===== config.mk =====
export PLATFORM = asap7
export DESIGN_NAME = topk_result_drain
export DESIGN_NICKNAME = d
export VERILOG_FILES = /design/src/rtl/topk_result_drain.sv
export SDC_FILE = /design/constraint.sdc
export NUM_CORES = 1
export LEC_CHECK = 0
export ABC_AREA = 1
export BUFFER_PORTS_ARGS = -buffer_cell BUFx2_ASAP7_75t_R
export CAP_MARGIN = 40
export CORE_ASPECT_RATIO = 1.75
export CORE_UTILIZATION = 48
export CORNER = BC
export CTS_BUF_LIST = BUFx8_ASAP7_75t_R BUFx16f_ASAP7_75t_R
export DETAILED_ROUTE_END_ITERATION = 12
export GPL_ROUTABILITY_DRIVEN = 1
export GPL_TIMING_DRIVEN = 0
export PLACE_DENSITY = 0.69
export SYNTH_ARGS = -nofsm -noshare
export SYNTH_HDL_FRONTEND = slang
export SYNTH_SLANG_ARGS = --single-unit

===== constraint.sdc =====
# times in ps, capacitances in fF
create_clock -name clk -period 1470 [get_ports clk]
set_input_delay 73.5 -clock clk [delete_from_list [all_inputs] [get_ports clk]]
set_output_delay 73.5 -clock clk [all_outputs]
set_load 3 [all_outputs]

===== src/rtl/topk_result_drain.sv =====
// Drains a captured top-K neighbor snapshot as a ranked stream, nearest first.
// One entry per cycle is handed out through a valid/ready handshake, followed by a one-cycle done pulse.
module topk_result_drain #(
  parameter int K         = 8,
  parameter int BIT_WIDTH = 16,
  parameter int ID_WIDTH  = 16
) (
  input  logic                    clk,
  input  logic                    reset,
  input  logic                    load_valid,
  output logic                    load_ready,
  input  logic [K-1:0]            load_mask,
  input  logic [K*BIT_WIDTH-1:0]  load_dist,
  input  logic [K*ID_WIDTH-1:0]   load_id,
  output logic                    out_valid,
  input  logic                    out_ready,
  output logic [BIT_WIDTH-1:0]    out_dist,
  output logic [ID_WIDTH-1:0]     out_id,
  output logic [$clog2(K)-1:0]    out_rank,
  output logic                    out_last,
  input  logic                    abort,
  output logic                    done
);

  localparam int RW = $clog2(K);

  typedef enum logic [1:0] {IDLE, DRAIN, FINISH} state_t;

  state_t                        state_q, state_d;
  logic [K-1:0]                  pending_q, pending_d;
  logic [K-1:0][BIT_WIDTH-1:0]   dist_q, dist_d;
  logic [K-1:0][ID_WIDTH-1:0]    id_q, id_d;
  logic [RW-1:0]                 rank_q, rank_d;

  logic [RW-1:0]                 selIdx;
  logic [BIT_WIDTH-1:0]          selDist;
  logic                          selFound;
  logic                          lastOne;

  // Minimum search over pending slots; strict less-than keeps the lowest index on ties
  always_comb begin
    selIdx   = '0;
    selDist  = '0;
    selFound = 1'b0;
    for (int i = 0; i < K; i++) begin
      if (pending_q[i] && (!selFound || dist_q[i] < selDist)) begin
        selFound = 1'b1;
        selIdx   = RW'(i);
        selDist  = dist_q[i];
      end
    end
  end

  assign lastOne = (pending_q != '0) && ((pending_q & (pending_q - K'(1))) == '0);

  always_ff @(posedge clk or posedge reset) begin
    if (reset) begin
      state_q   <= IDLE;
      pending_q <= '0;
      dist_q    <= '0;
      id_q      <= '0;
      rank_q    <= '0;
    end else begin
      state_q   <= state_d;
      pending_q <= pending_d;
      dist_q    <= dist_d;
      id_q      <= id_d;
      rank_q    <= rank_d;
    end
  end

  // Abort takes priority over the output handshake; in IDLE it is simply ignored
  always_comb begin
    state_d    = state_q;
    pending_d  = pending_q;
    dist_d     = dist_q;
    id_d       = id_q;
    rank_d     = rank_q;
    load_ready = 1'b0;
    out_valid  = 1'b0;
    out_dist   = '0;
    out_id     = '0;
    out_rank   = '0;
    out_last   = 1'b0;
    done       = 1'b0;
    case (state_q)
      IDLE: begin
        load_ready = 1'b1;
        if (load_valid) begin
          pending_d = load_mask;
          dist_d    = load_dist;
          id_d      = load_id;
          rank_d    = '0;
          state_d   = (load_mask != '0) ? DRAIN : FINISH;
        end
      end
      DRAIN: begin
        out_valid = 1'b1;
        out_dist  = selDist;
        out_id    = id_q[selIdx];
        out_rank  = rank_q;
        out_last  = lastOne;
        if (abort) begin
          pending_d = '0;
          state_d   = IDLE;
        end else if (out_ready) begin
          pending_d[selIdx] = 1'b0;
          rank_d            = rank_q + RW'(1);
          if (lastOne) state_d = FINISH;
        end
      end
      FINISH: begin
        done      = !abort;
        pending_d = '0;
        state_d   = IDLE;
      end
      default: state_d = IDLE;
    endcase
  end

endmodule

[Word-level counts from Yosys, hierarchy flattened]
Cells that the tools add are included.
Cells by class
  add/subtract/negate cells: 2
  order comparisons: 9
  eq/ne operators: 7
  muxes and demuxes: 47
  bitwise gates (word level): 3
  reductions and logical operators: 34
Operators with widths (count)
  $mux 16: 11
  $lt 16x16->1: 7
  $bmux 16 s3: 1
  $mux 3: 10
  $mux 8: 3
  $pmux 8 s3: 1
  $and 8x8->8: 2
  $reduce_bool 8->1: 2
  $mux 1: 13
  $mux 2: 5
  $logic_and 1x1->1: 9
  $logic_not 1->1: 8
  $logic_not 8->1: 1
  $not 8->8: 1
  $sub 8x1->8 const B: 1
  $logic_or 1x1->1: 7
  $ne 2x2->1 const B: 3
  $ne 3x3->1 const B: 2
  $pmux 3 s2: 1
  $reduce_and 3->1: 2
  $lt 3x4->1 const B: 1
  $pmux 2 s2: 1
  $reduce_and 4->1: 1
  $add 3x1->3 const B: 1
  other kinds (8): 8
Storage, ports and cells
  register bits after elaboration: 269
  output and inout port bits: 39

[Longest topological paths before layout]
Gate-level depths: netlist of run 1.
  word-level depth: 38
  depth in mapped cells: 82
  gate-level depth less buffers: 74

[Worst setup path before layout of run 1]
OpenSTA, ideal clock, no wires.
  path type: register to output
  from: register pending_q[0]
  to: output out_id[3]
  data arrival time: 1140.3 ps
  data required time: 1396.5 ps
  setup slack: 256.2 ps
  cell stages (with the launch flop): 72
  buffers on the path: 11
  path through: DFFASRHQNx1 BUFx6f BUFx6f NOR2x2 XOR2x2 NOR2x1 AOI21x1 OAI21x1 AOI21x1 OAI21x1 BUFx3 NOR2x1 OAI21x1 NAND2x1 NOR2x1 AOI21x1 OAI21x1 AOI21x1 [... 36 more ...] AOI21x1 OAI21x1 BUFx3 NOR2x1 OAI21x1 NAND2x1 NOR2x1 NAND2x1 INVx1 AOI21x1 OAI21x1 AOI21x1 BUFx3 BUFx3 OAI21x1 AOI21x1 OAI21x1 AOI21x1
On the way
  word-level cells in the longest chain between the ends: 32
Ends and longest elaborated chain
  start: declaration: RTL line 30  | logic [K-1:0] pending_q, pending_d;
  start signal: assignment: RTL line 65  | pending_q <= pending_d;
  $mux 16 or $mux 1 (tied branches): RTL line 46  | if (pending_q[i] && (!selFound || dist_q[i] < selDist)) begin
  $lt 16x16->1 or $logic_not 1->1 (tied branches): RTL line 46
  $logic_or 1x1->1: RTL line 46
  $logic_and 1x1->1: RTL line 46
  $mux 16 or $mux 1 (tied branches): RTL line 46
  $lt 16x16->1 or $logic_not 1->1 (tied branches): RTL line 46
  $logic_or 1x1->1: RTL line 46
  $logic_and 1x1->1: RTL line 46
  [... 16 more ...]
  $mux 16 or $mux 1 (tied branches): RTL line 46
  $lt 16x16->1 or $logic_not 1->1 (tied branches): RTL line 46
  $logic_or 1x1->1: RTL line 46
  $logic_and 1x1->1: RTL line 46
  $mux 3 *: RTL line 46
  $bmux 16 s3 *: RTL line 100  | out_id = id_q[selIdx];
  $mux 16 (not written as such) *: RTL line 100
  $mux 16 *: RTL line 86  | case (state_q)
  end: declaration: RTL line 18  | output logic [ID_WIDTH-1:0] out_id,
Mark *: on every way between the ends. The rest lies on a longest branch, timed or not. The select of a mux whose other input is x is not followed.

[Final worst setup path of run 1]
  from: register pending_q[0]
  to: output out_id[4]
Same word-level chain as after synthesis.

==> results.cfg, run 1 <==
[sta]
finalMaxSlewViolations = 0
setup_viol = 0
period_minus_slack_ps = 1409
finalCritPeriodShare_pct = 95.88
worst_slew_margin_rel_pct = 64.17
worst_pin_slew_ps = 114.6
clock_skew_ps = 7.465
hold_viol = 0
max_clock_freq_mhz = 709.5

[route]
post_drt_wl_per_cell_um = 2.304
drt_iter0_markers = 447
drc = 0
m2Wirelength_um = 2831
dr_wl_m4_um = 803
antenna_left = 0
vias = 26479
viasPerCell = 6.819
m3_length_um = 5044
drt-total-wl_um = 8945
drt_first_pass_iters = 4

[placed_design]
dpl_cell_area_um2 = 395.5
dp_hpwl_um = 7671
io_buffers = 307
finalWeightedCongestion = 0.5887
dp.cells = 3838

[final_layout]
final_cell_mix = 612 x NOR2x1, 450 x BUFx2, 429 x INVx1
final_cell_area_um2 = 403.9
diodes = 0
final_cells = 3883
layout-drive-gt1-share_pct = 17.93
final_common_cell = NOR2x1
final_nets = 3878
syn_to_final_growth_pct = 14.73

[synth]
synth-main-ff-cell = DFFASRHQNx1
ys_warn_count = 1
synthCells = 2994
synth_top_area_share_pct = 28.96
synth_area_per_cell_um2 = 0.1176
yosys_register_bits = 269
synth.area.top_cells = DFFASRHQNx1 29%, NOR2x1 15%, OAI21x1 12%, AOI21x1 11%, AO21x1 7.4%
ys_types = 35
synth_seq_area_share_pct = 28.96
yosys.area.top_type = DFFASRHQNx1
async_flop_share_pct = 100.0
syn_area_um2 = 352.1

[die]
die_h_um = 37.83
start_util_pct = 48.39
boundaryPins = 308
rows = 132
core_area_um2 = 727.5
die_area_um2 = 850.0
die_x_um = 22.47

[setup_path]
cpMaxStageDelayCell = DFFASRHQNx1
cp.required_ps = 1397
cpPeakStageDelay_ps = 43
critPathArrivalTime_ps = 1336
critPathLaunchType = flop
cpMostUsedCell = OAI21x1
end_kind = output port
crit_type = reg -> out
cp_max_fo = 10

[grt]
grt_most_used_layer = M3
grtUsageTotal_pct = 12.65
m3_usage_pct = 30.27
m4_usage_pct = 3.251
grt_util_m2_pct = 24.56
grt-ovfl-total = 0
grt_max_degree = 55
first_global_vias = 25084
grt_pass1_wl_um = 13550

[clock_tree]
clock-sinks = 269
cts_buffer_depth = 3
numCtsBuffers = 16
cts.clk_slew.worst_paths_ps = 17
clkLatencyLatePin_ps = 70
cts-htree-levels = 1
cts_tree = done
clock-root-buffer = BUFx8

[outcome]
status = finished clean

[flow_run]
maxCapViolCount = 0

[hold_path]
min_path_type = in -> reg
[critical path: cells and delay by family (launching register included)]
family | cells | cell delay [ps]
xor gates and xnor gates | 1 | 27
and+or+nand+nor | 28 | 344
buffers and inverters | 18 | 377
DFF | 1 | 43
AOI/OAI and AO/OA | 29 | 436
[cell usage after synthesis, types with 2 or more instances]
master / number
XOR2x2: 28
INVx1: 430
BUFx3: 25
AOI21x1: 345
BUFx2: 147
NOR2x2: 11
BUFx6f: 8
NAND3x1: 61
NOR2x1: 612
INVx2: 2
AO21x1: 299
OA211x2: 12
NAND2x1: 266
AND2x2: 25
BUFx4f: 7
NAND2x2: 4
DFFASRHQNx1: 269
OA21x2: 15
NOR3x1: 41
OAI21x1: 351
AND3x1: 20
NAND3x2: 2
AOI22x1: 2
[sequential cells by signal, summed over array words and instances, names as in the netlist]
register	cells
dist_q	128
id_q	128
pending_q	8
rank_q	3
state_q	2
[through the flow]
step           utilization [%]  hold slack (ps)  setup WS [ps]  TNS (ps)
2_1_floorplan                -            45.41          256.2         0
3_3_place_gp             54.14            46.59          123.5         0
3_5_place_dp             54.37            47.32          115.1         0
4_1_cts                  55.27            8.920          34.98         0
5_1_grt                  55.53            9.307        -0.4104   -0.4104
6_report                 55.53            13.35          60.62         0
[worst paths after layout]
path | endpoint | from | slack (ps) | cells past startpoint
setup / recovery | out_id[4] | pending_q[0]$_DFFE_PP0P_ | 61 | 76
hold / removal | id_q[1]$_DFFE_PP0P_ | load_id[1] | 13 | 2
setup reg to reg | pending_q[0]$_DFFE_PP0P_ | pending_q[0]$_DFFE_PP0P_ | 231 | 74
hold reg to reg | rank_q[2]$_DFFE_PP0P_ | rank_q[2]$_DFFE_PP0P_ | 48 | 2
max in group asynchronous | dist_q[124]$_DFFE_PP0P_ | reset | 1277 | 5
min in group asynchronous | id_q[101]$_DFFE_PP0P_ | reset | 14 | 2
[layer usage]
metal / vias to the layer above / part of all wire (%)
M1: 10505 / -
M2: 14584 / 32
M3: 1199 / 56
M4: 191 / 9.0
M5: 0 / 3.0
M6: 0 / 0
M7: - / 0
[what timing repair did]
item / CTS / global route
setup buffers: 0 / 17
hold buffers: 0 / 0
gates resized for setup: 0 / 12
endpoints found under the setup margin: 0 / 26
[kinds of logic after synthesis]
family / synth area share (%)
fa+ha+maj: 0.03727
buf+inv: 9.658
simple gates: 28.48
xor+xnor: 1.321
flops: 28.96
other cells: 0.01242
compound gates: 31.52
[layout make-up]
| class | instances | area, um^2 |
|---|---|---|
| Multi-Input combinational cell | 2103 | 216.0 |
| Fill cell | 4379 | 323.5 |
| Sequential cell | 269 | 102.0 |
| Tap cell | 264 | 7.698 |
| Clock inverter | 11 | 1.531 |
| Buffer | 188 | 15.28 |
| Inverter | 433 | 19.04 |
| Clock buffer | 17 | 5.016 |
| Tie cell | 269 | 11.77 |
| Timing Repair Buffer | 329 | 25.59 |
Power of run 1 is left out: the tool's default activity adds up to more than one toggle a clock period on the data nets, which glitch-free logic cannot reach.
==> run 2, diff against run 1 <==
Settings changed: CELL_PAD_IN_SITES_DETAIL_PLACEMENT set to 1, CELL_PAD_IN_SITES_GLOBAL_PLACEMENT set to 1, CORE_UTILIZATION 48 to 47, PLACE_DENSITY 0.69 to not set, PLACE_DENSITY_LB_ADDON set to 0.1.
==> run 2 against run 1 <==
  * Via count grew 4.1%
  * First-iteration DRC count shrank 26%
  * Maximum frequency shrank 1.8%
  * Die area grew 2.0%
  * Register-to-register slack lost 21 ps
  * Utilization shrank 0.28 points
  * Worst setup slack lost 26 ps
  * Wire length grew 17%
  * Sequential share of layout area shrank 0.33 points
==> results.cfg, run 2 (synthesis gave the netlist of run 1 again) <==
[route]
dr_wl_m4_um = 852
drt-total-wl_um = 10500
post_drt_wl_per_cell_um = 2.688
m2Wirelength_um = 3253
viasPerCell = 7.055
antenna_left = 0
drt_first_pass_iters = 4
drc = 0
drt_iter0_markers = 333
vias = 27556
m3_length_um = 5919

[grt]
grt_pass1_wl_um = 15470
grtUsageTotal_pct = 14.30
grt_max_degree = 57
first_global_vias = 27557
grt-ovfl-total = 0

[placed_design]
dp.cells = 3840
dpl_cell_area_um2 = 395.6
finalWeightedCongestion = 0.6333
io_buffers = 307
dp_hpwl_um = 8998
post-place-ws_ps = 83.81

[sta]
hold_viol = 0
clock_skew_ps = 7.348
finalCritPeriodShare_pct = 97.64
setup_viol = 0
finalMaxSlewViolations = 0
fin_ws_ps = 34.70
period_minus_slack_ps = 1435
max_clock_freq_mhz = 696.7
worst_slew_margin_rel_pct = 55.69
worst_pin_slew_ps = 141.8

[clock_tree]
cts_tree = done
clock-root-buffer = BUFx8
clock-sinks = 269
clkLatencyLatePin_ps = 70
cts_buffer_depth = 3
numCtsBuffers = 16
cts.clk_slew.worst_paths_ps = 19
cts-htree-levels = 1

[final_layout]
seqCellArea_um2 = 102.0
final_cell_area_um2 = 409.2
final_nets = 3899
top_regs = dist_q: 128 flops, id_q: 128 flops, pending_q: 8 flops
fill_cells = 5796
syn_to_final_growth_pct = 16.24
diodes = 0
multi_input_area_um2 = 217.4
final_common_cell = NOR2x1
final_cell_mix = 593 x NOR2x1, 448 x BUFx2, 428 x INVx1
layout-drive-gt1-share_pct = 18.93
final_cells = 3906

[outcome]
status = finished clean

[setup_path]
cpMaxStageDelayCell = DFFASRHQNx1
path_buf_inv = 18
crit_family = compound AO/OA/AOI/OAI gates
cpMostUsedCell = OAI21x1
cp.required_ps = 1397
r2r_setup_slack_ps = 209
critPathLaunchType = flop
end_kind = output port
cpPeakStageDelay_ps = 43
path_depth = 76
worstSetupStartpoint = pending_q[0]$_DFFE_PP0P_
cp_max_fo = 10
reg2reg_from = pending_q[0]$_DFFE_PP0P_
r2r_cells = 73
rr_endpoint = pending_q[2]$_DFFE_PP0P_
crit_type = reg -> out
setup.worst_path.end = out_id[9]
critPathArrivalTime_ps = 1362

[die]
die_h_um = 38.21
die_area_um2 = 866.9
die_x_um = 22.69
start_util_pct = 47.53
core_area_um2 = 740.8
boundaryPins = 308
rows = 133

[hold_path]
min_path_type = in -> reg

[flow_run]
maxCapViolCount = 0
## run 2: cell types whose count changed in the layout (fill, tap and decap cells not counted), sizes merged
cell,change
BUF,+21
CKINVDC,+3
INV,-5
OAI21,+2
## run 2: layout make-up
type / instances / share of cell area [%]
Multi-Input combinational cell: 2105 / 53.13
Tie cell: 269 / 2.875
Sequential cell: 269 / 24.92
Clock buffer: 19 / 1.311
Inverter: 433 / 4.664
Clock inverter: 9 / 0.4631
Buffer: 188 / 3.987
Tap cell: 266 / 1.895
Timing Repair Buffer: 348 / 6.755
## run 2: worst register-to-register path: cells and delay by family (launching register included)
kind	cells	stage delay (ps)
AOI/OAI and AO/OA	33	514
xor gates and xnor gates	1	24
buffers and inverters	16	321
DFF	1	43
and+or+nand+nor	23	345
## run 2: routing by layer
metal / share of wire [%] / track usage (%)
M6: 0 / 0
M5: 4.5 / 4.168
M3: 56 / 34.06
M4: 8.1 / 3.475
M2: 31 / 26.92
M7: 0 / 0
## run 2: worst min-delay path by stage
stage	slack [ps]	from	cells past startpoint	end
2_1_floorplan	45	rank_q[2]$_DFFE_PP0P_	2	rank_q[2]$_DFFE_PP0P_
3_3_place_gp	47	rank_q[2]$_DFFE_PP0P_	2	rank_q[2]$_DFFE_PP0P_
3_5_place_dp	48	rank_q[2]$_DFFE_PP0P_	2	rank_q[2]$_DFFE_PP0P_
4_1_cts	6	load_dist[16]	2	dist_q[16]$_DFFE_PP0P_
5_1_grt	9	load_id[72]	2	id_q[72]$_DFFE_PP0P_
6_report	14	load_id[28]	2	id_q[28]$_DFFE_PP0P_
## run 2: stage by stage
stage / hold WS (ps) / util, % / setup TNS (ps)
final: 13.64 / 55.25 / 0
after global routing: 9.101 / 55.25 / -0.1417
after CTS: 5.647 / 54.38 / 0
after detailed placement: 48.06 / 53.40 / 0
after global placement: 46.85 / 53.18 / 0
after floorplan: 45.41 / - / 0
## run 2: what timing repair did
| item | in CTS | in global routing |
|---|---|---|
| setup buffers | 0 | 27 |
| setup endpoints to repair | 0 | 32 |
| hold buffers | 0 | 0 |
| resized for setup | 0 | 80 |
Power of run 2 is left out for the same reason.
==> run 3, diff against run 2 <==
Settings changed: ABC_AREA 1 to not set.
==> run 3 against run 2 <==
  * Non-clock buffer count shrank 38
  * First-iteration DRC count is 55% higher
  * Area after synthesis shrank 19%
  * Synthesized cell count shrank 30%
  * Final area fell by 17%
  * Hold slack got worse by 2.0 ps
  * Count of clock-buffer cells in the layout unchanged
  * Maximum frequency decreased by 1.0%
  * Die area is 18% lower
  * Sequential cell count stayed put
  * Critical endpoint is now out_id[4]
==> results.cfg, run 3 <==
[synth]
synth_top_area_share_pct = 35.65
async_flop_share_pct = 100.0
synth.area.top_cells = DFFASRHQNx1 36%, OA21x2 11%, NAND2x1 6.7%, OR2x2 4.4%, BUFx2 3.2%
synth_xor_area_share_pct = 1.239
yosys.area.top_type = DFFASRHQNx1
synth_compound_area_share_pct = 31.33
synthSimpleGateAreaFrac_pct = 24.41
synthCells = 2092
ys_types = 55
synth_seq_area_share_pct = 35.65
synth_commonest_cells = 317 x OA21x2, 269 x DFFASRHQNx1, 220 x NAND2x1, 143 x OR2x2, 130 x INVx1
ys_warn_count = 1
synth_area_per_cell_um2 = 0.1367
synth-main-ff-cell = DFFASRHQNx1
synthAdderAreaFrac_pct = 1.101
syn_area_um2 = 286.0
yosys_register_bits = 269
yosysMostFrequentCell = OA21x2
synth_comb_area_leader = compound AO/OA/AOI/OAI gates

[setup_path]
cpPeakStageDelay_ps = 54
end_kind = output port
critPathArrivalTime_ps = 1377
cpMaxStageDelayCell = DFFASRHQNx1
cpMostUsedCell = BUFx3
critPathLaunchType = flop
cp.required_ps = 1397
cp_max_fo = 10
r2r_cells = 52
crit_type = reg -> out

[placed_design]
dp_hpwl_um = 7663
io_buffers = 306
finalWeightedCongestion = 0.6446

[final_layout]
diodes = 0
final_cell_mix = 422 x BUFx2, 317 x OA21x2, 269 x DFFASRHQNx1, 269 x TIEHIx1, 220 x NAND2x1
top_regs = dist_q: 128 flops, id_q: 128 flops, pending_q: 8 flops
layout-drive-gt1-share_pct = 44.02
final_common_cell = BUFx2
fill_cells = 4439
final_nets = 2992
syn_to_final_growth_pct = 18.83

[sta]
clock_skew_ps = 7.751
worst_pin_slew_ps = 125.2
setup_viol = 0
finalMaxSlewViolations = 0
worst_slew_margin_rel_pct = 60.87
period_minus_slack_ps = 1450
max_clock_freq_mhz = 689.6
fin_hold_ws_ps = 11.63
finalCritPeriodShare_pct = 98.65
hold_viol = 0

[route]
drt_first_pass_iters = 4
antenna_left = 0
post_drt_wl_per_cell_um = 3.126
drc = 0
vias = 23963
drt-total-wl_um = 9295
viasPerCell = 8.060
drt_iter0_markers = 517

[clock_tree]
clock-sinks = 269
cts.clk_slew.worst_paths_ps = 16
clock-root-buffer = BUFx8
clkLatencyLatePin_ps = 70
cts_buffer_depth = 3
numCtsBuffers = 16
cts_tree = done
holdBufCountCts = 0
cts-htree-levels = 1

[die]
die_x_um = 20.65
boundaryPins = 308
rows = 120
die_area_um2 = 715.0
die_h_um = 34.63
start_util_pct = 47.52
core_area_um2 = 601.9

[grt]
grt_pass1_wl_um = 13370
grt_max_degree = 59
grtUsageTotal_pct = 15.13
grt-ovfl-total = 0
first_global_vias = 22719

[outcome]
status = finished clean

[flow_run]
maxCapViolCount = 0

[hold_path]
min_path_type = in -> async
[run 3: critical path, delay by kind of cell, from the launching register on]
| family | cells | cell delay (ps) |
|---|---|---|
| AO/OA/AOI/OAI | 19 | 455 |
| XOR/XNOR | 3 | 66 |
| adder cells (fa/ha/maj) | 1 | 23 |
| buffers and inverters | 15 | 283 |
| flip-flops | 1 | 54 |
| AND/OR/NAND/NOR | 16 | 402 |
[run 3: cells by family after synthesis]
family | count (synthesis)
flops | 269
compound gates | 748
other cells | 1
simple gates | 745
fa+ha+maj | 24
xor+xnor | 22
buf+inv | 283
[run 3: cell type report]
| type | count | area (um^2) | share of cell area [%] |
|---|---|---|---|
| Clock inverter | 9 | 2.056 | 0.6049 |
| Multi-Input combinational cell | 1539 | 166.2 | 48.91 |
| Timing Repair Buffer | 345 | 26.96 | 7.933 |
| Tap cell | 240 | 6.998 | 2.059 |
| Sequential cell | 269 | 102.0 | 30.01 |
| Inverter | 130 | 5.745 | 1.690 |
| Buffer | 153 | 12.76 | 3.754 |
| Clock buffer | 19 | 5.365 | 1.579 |
| Tie cell | 269 | 11.77 | 3.462 |
[run 3: metrics by stage]
step / setup TNS [ps] / instance area (um^2) / std cells / utilization (%) / setup slack [ps]
after floorplan: 0 / 297.7 / 2360 / - / 210.5
after global placement: 0 / 327.0 / 2906 / 54.34 / 74.11
after detailed placement: 0 / 328.7 / 2911 / 54.61 / 65.81
after CTS: 0 / 336.7 / 2945 / 55.95 / 3.820
after global routing: -2.253 / 339.8 / 2973 / 56.47 / -1.296
final: 0 / 339.8 / 2973 / 56.47 / 19.82
[run 3: per-layer routing]
layer  up-vias  GRT usage, %  wire length [um]
M7           -        0.1633                12
M6           2      0.008630                 0
M5           2         5.048               480
M4         250         3.885               883
M3        1500         35.31              5054
M2       13677         28.75              2864
M1        8532             -                 -
[run 3: final timing paths]
path | endpoint | slack [ps] | from
max in group asynchronous | dist_q[39]$_DFFE_PP0P_ | 1325 | reset
hold reg to reg | id_q[84]$_DFFE_PP0P_ | 48 | id_q[84]$_DFFE_PP0P_
hold / removal | id_q[64]$_DFFE_PP0P_ | 12 | reset
min in group clk | id_q[125]$_DFFE_PP0P_ | 16 | load_id[125]
setup / recovery | out_id[4] | 20 | pending_q[0]$_DFFE_PP0P_
setup reg to reg | pending_q[3]$_DFFE_PP0P_ | 200 | pending_q[0]$_DFFE_PP0P_
[run 3: what timing repair did]
item	4_1_cts	5_1_grt
gates cloned	0	2
pin swaps	3	18
endpoints found under the setup margin	15	32
setup buffers	6	26
gates resized for setup	0	30
Power of run 3 is left out for the same reason.
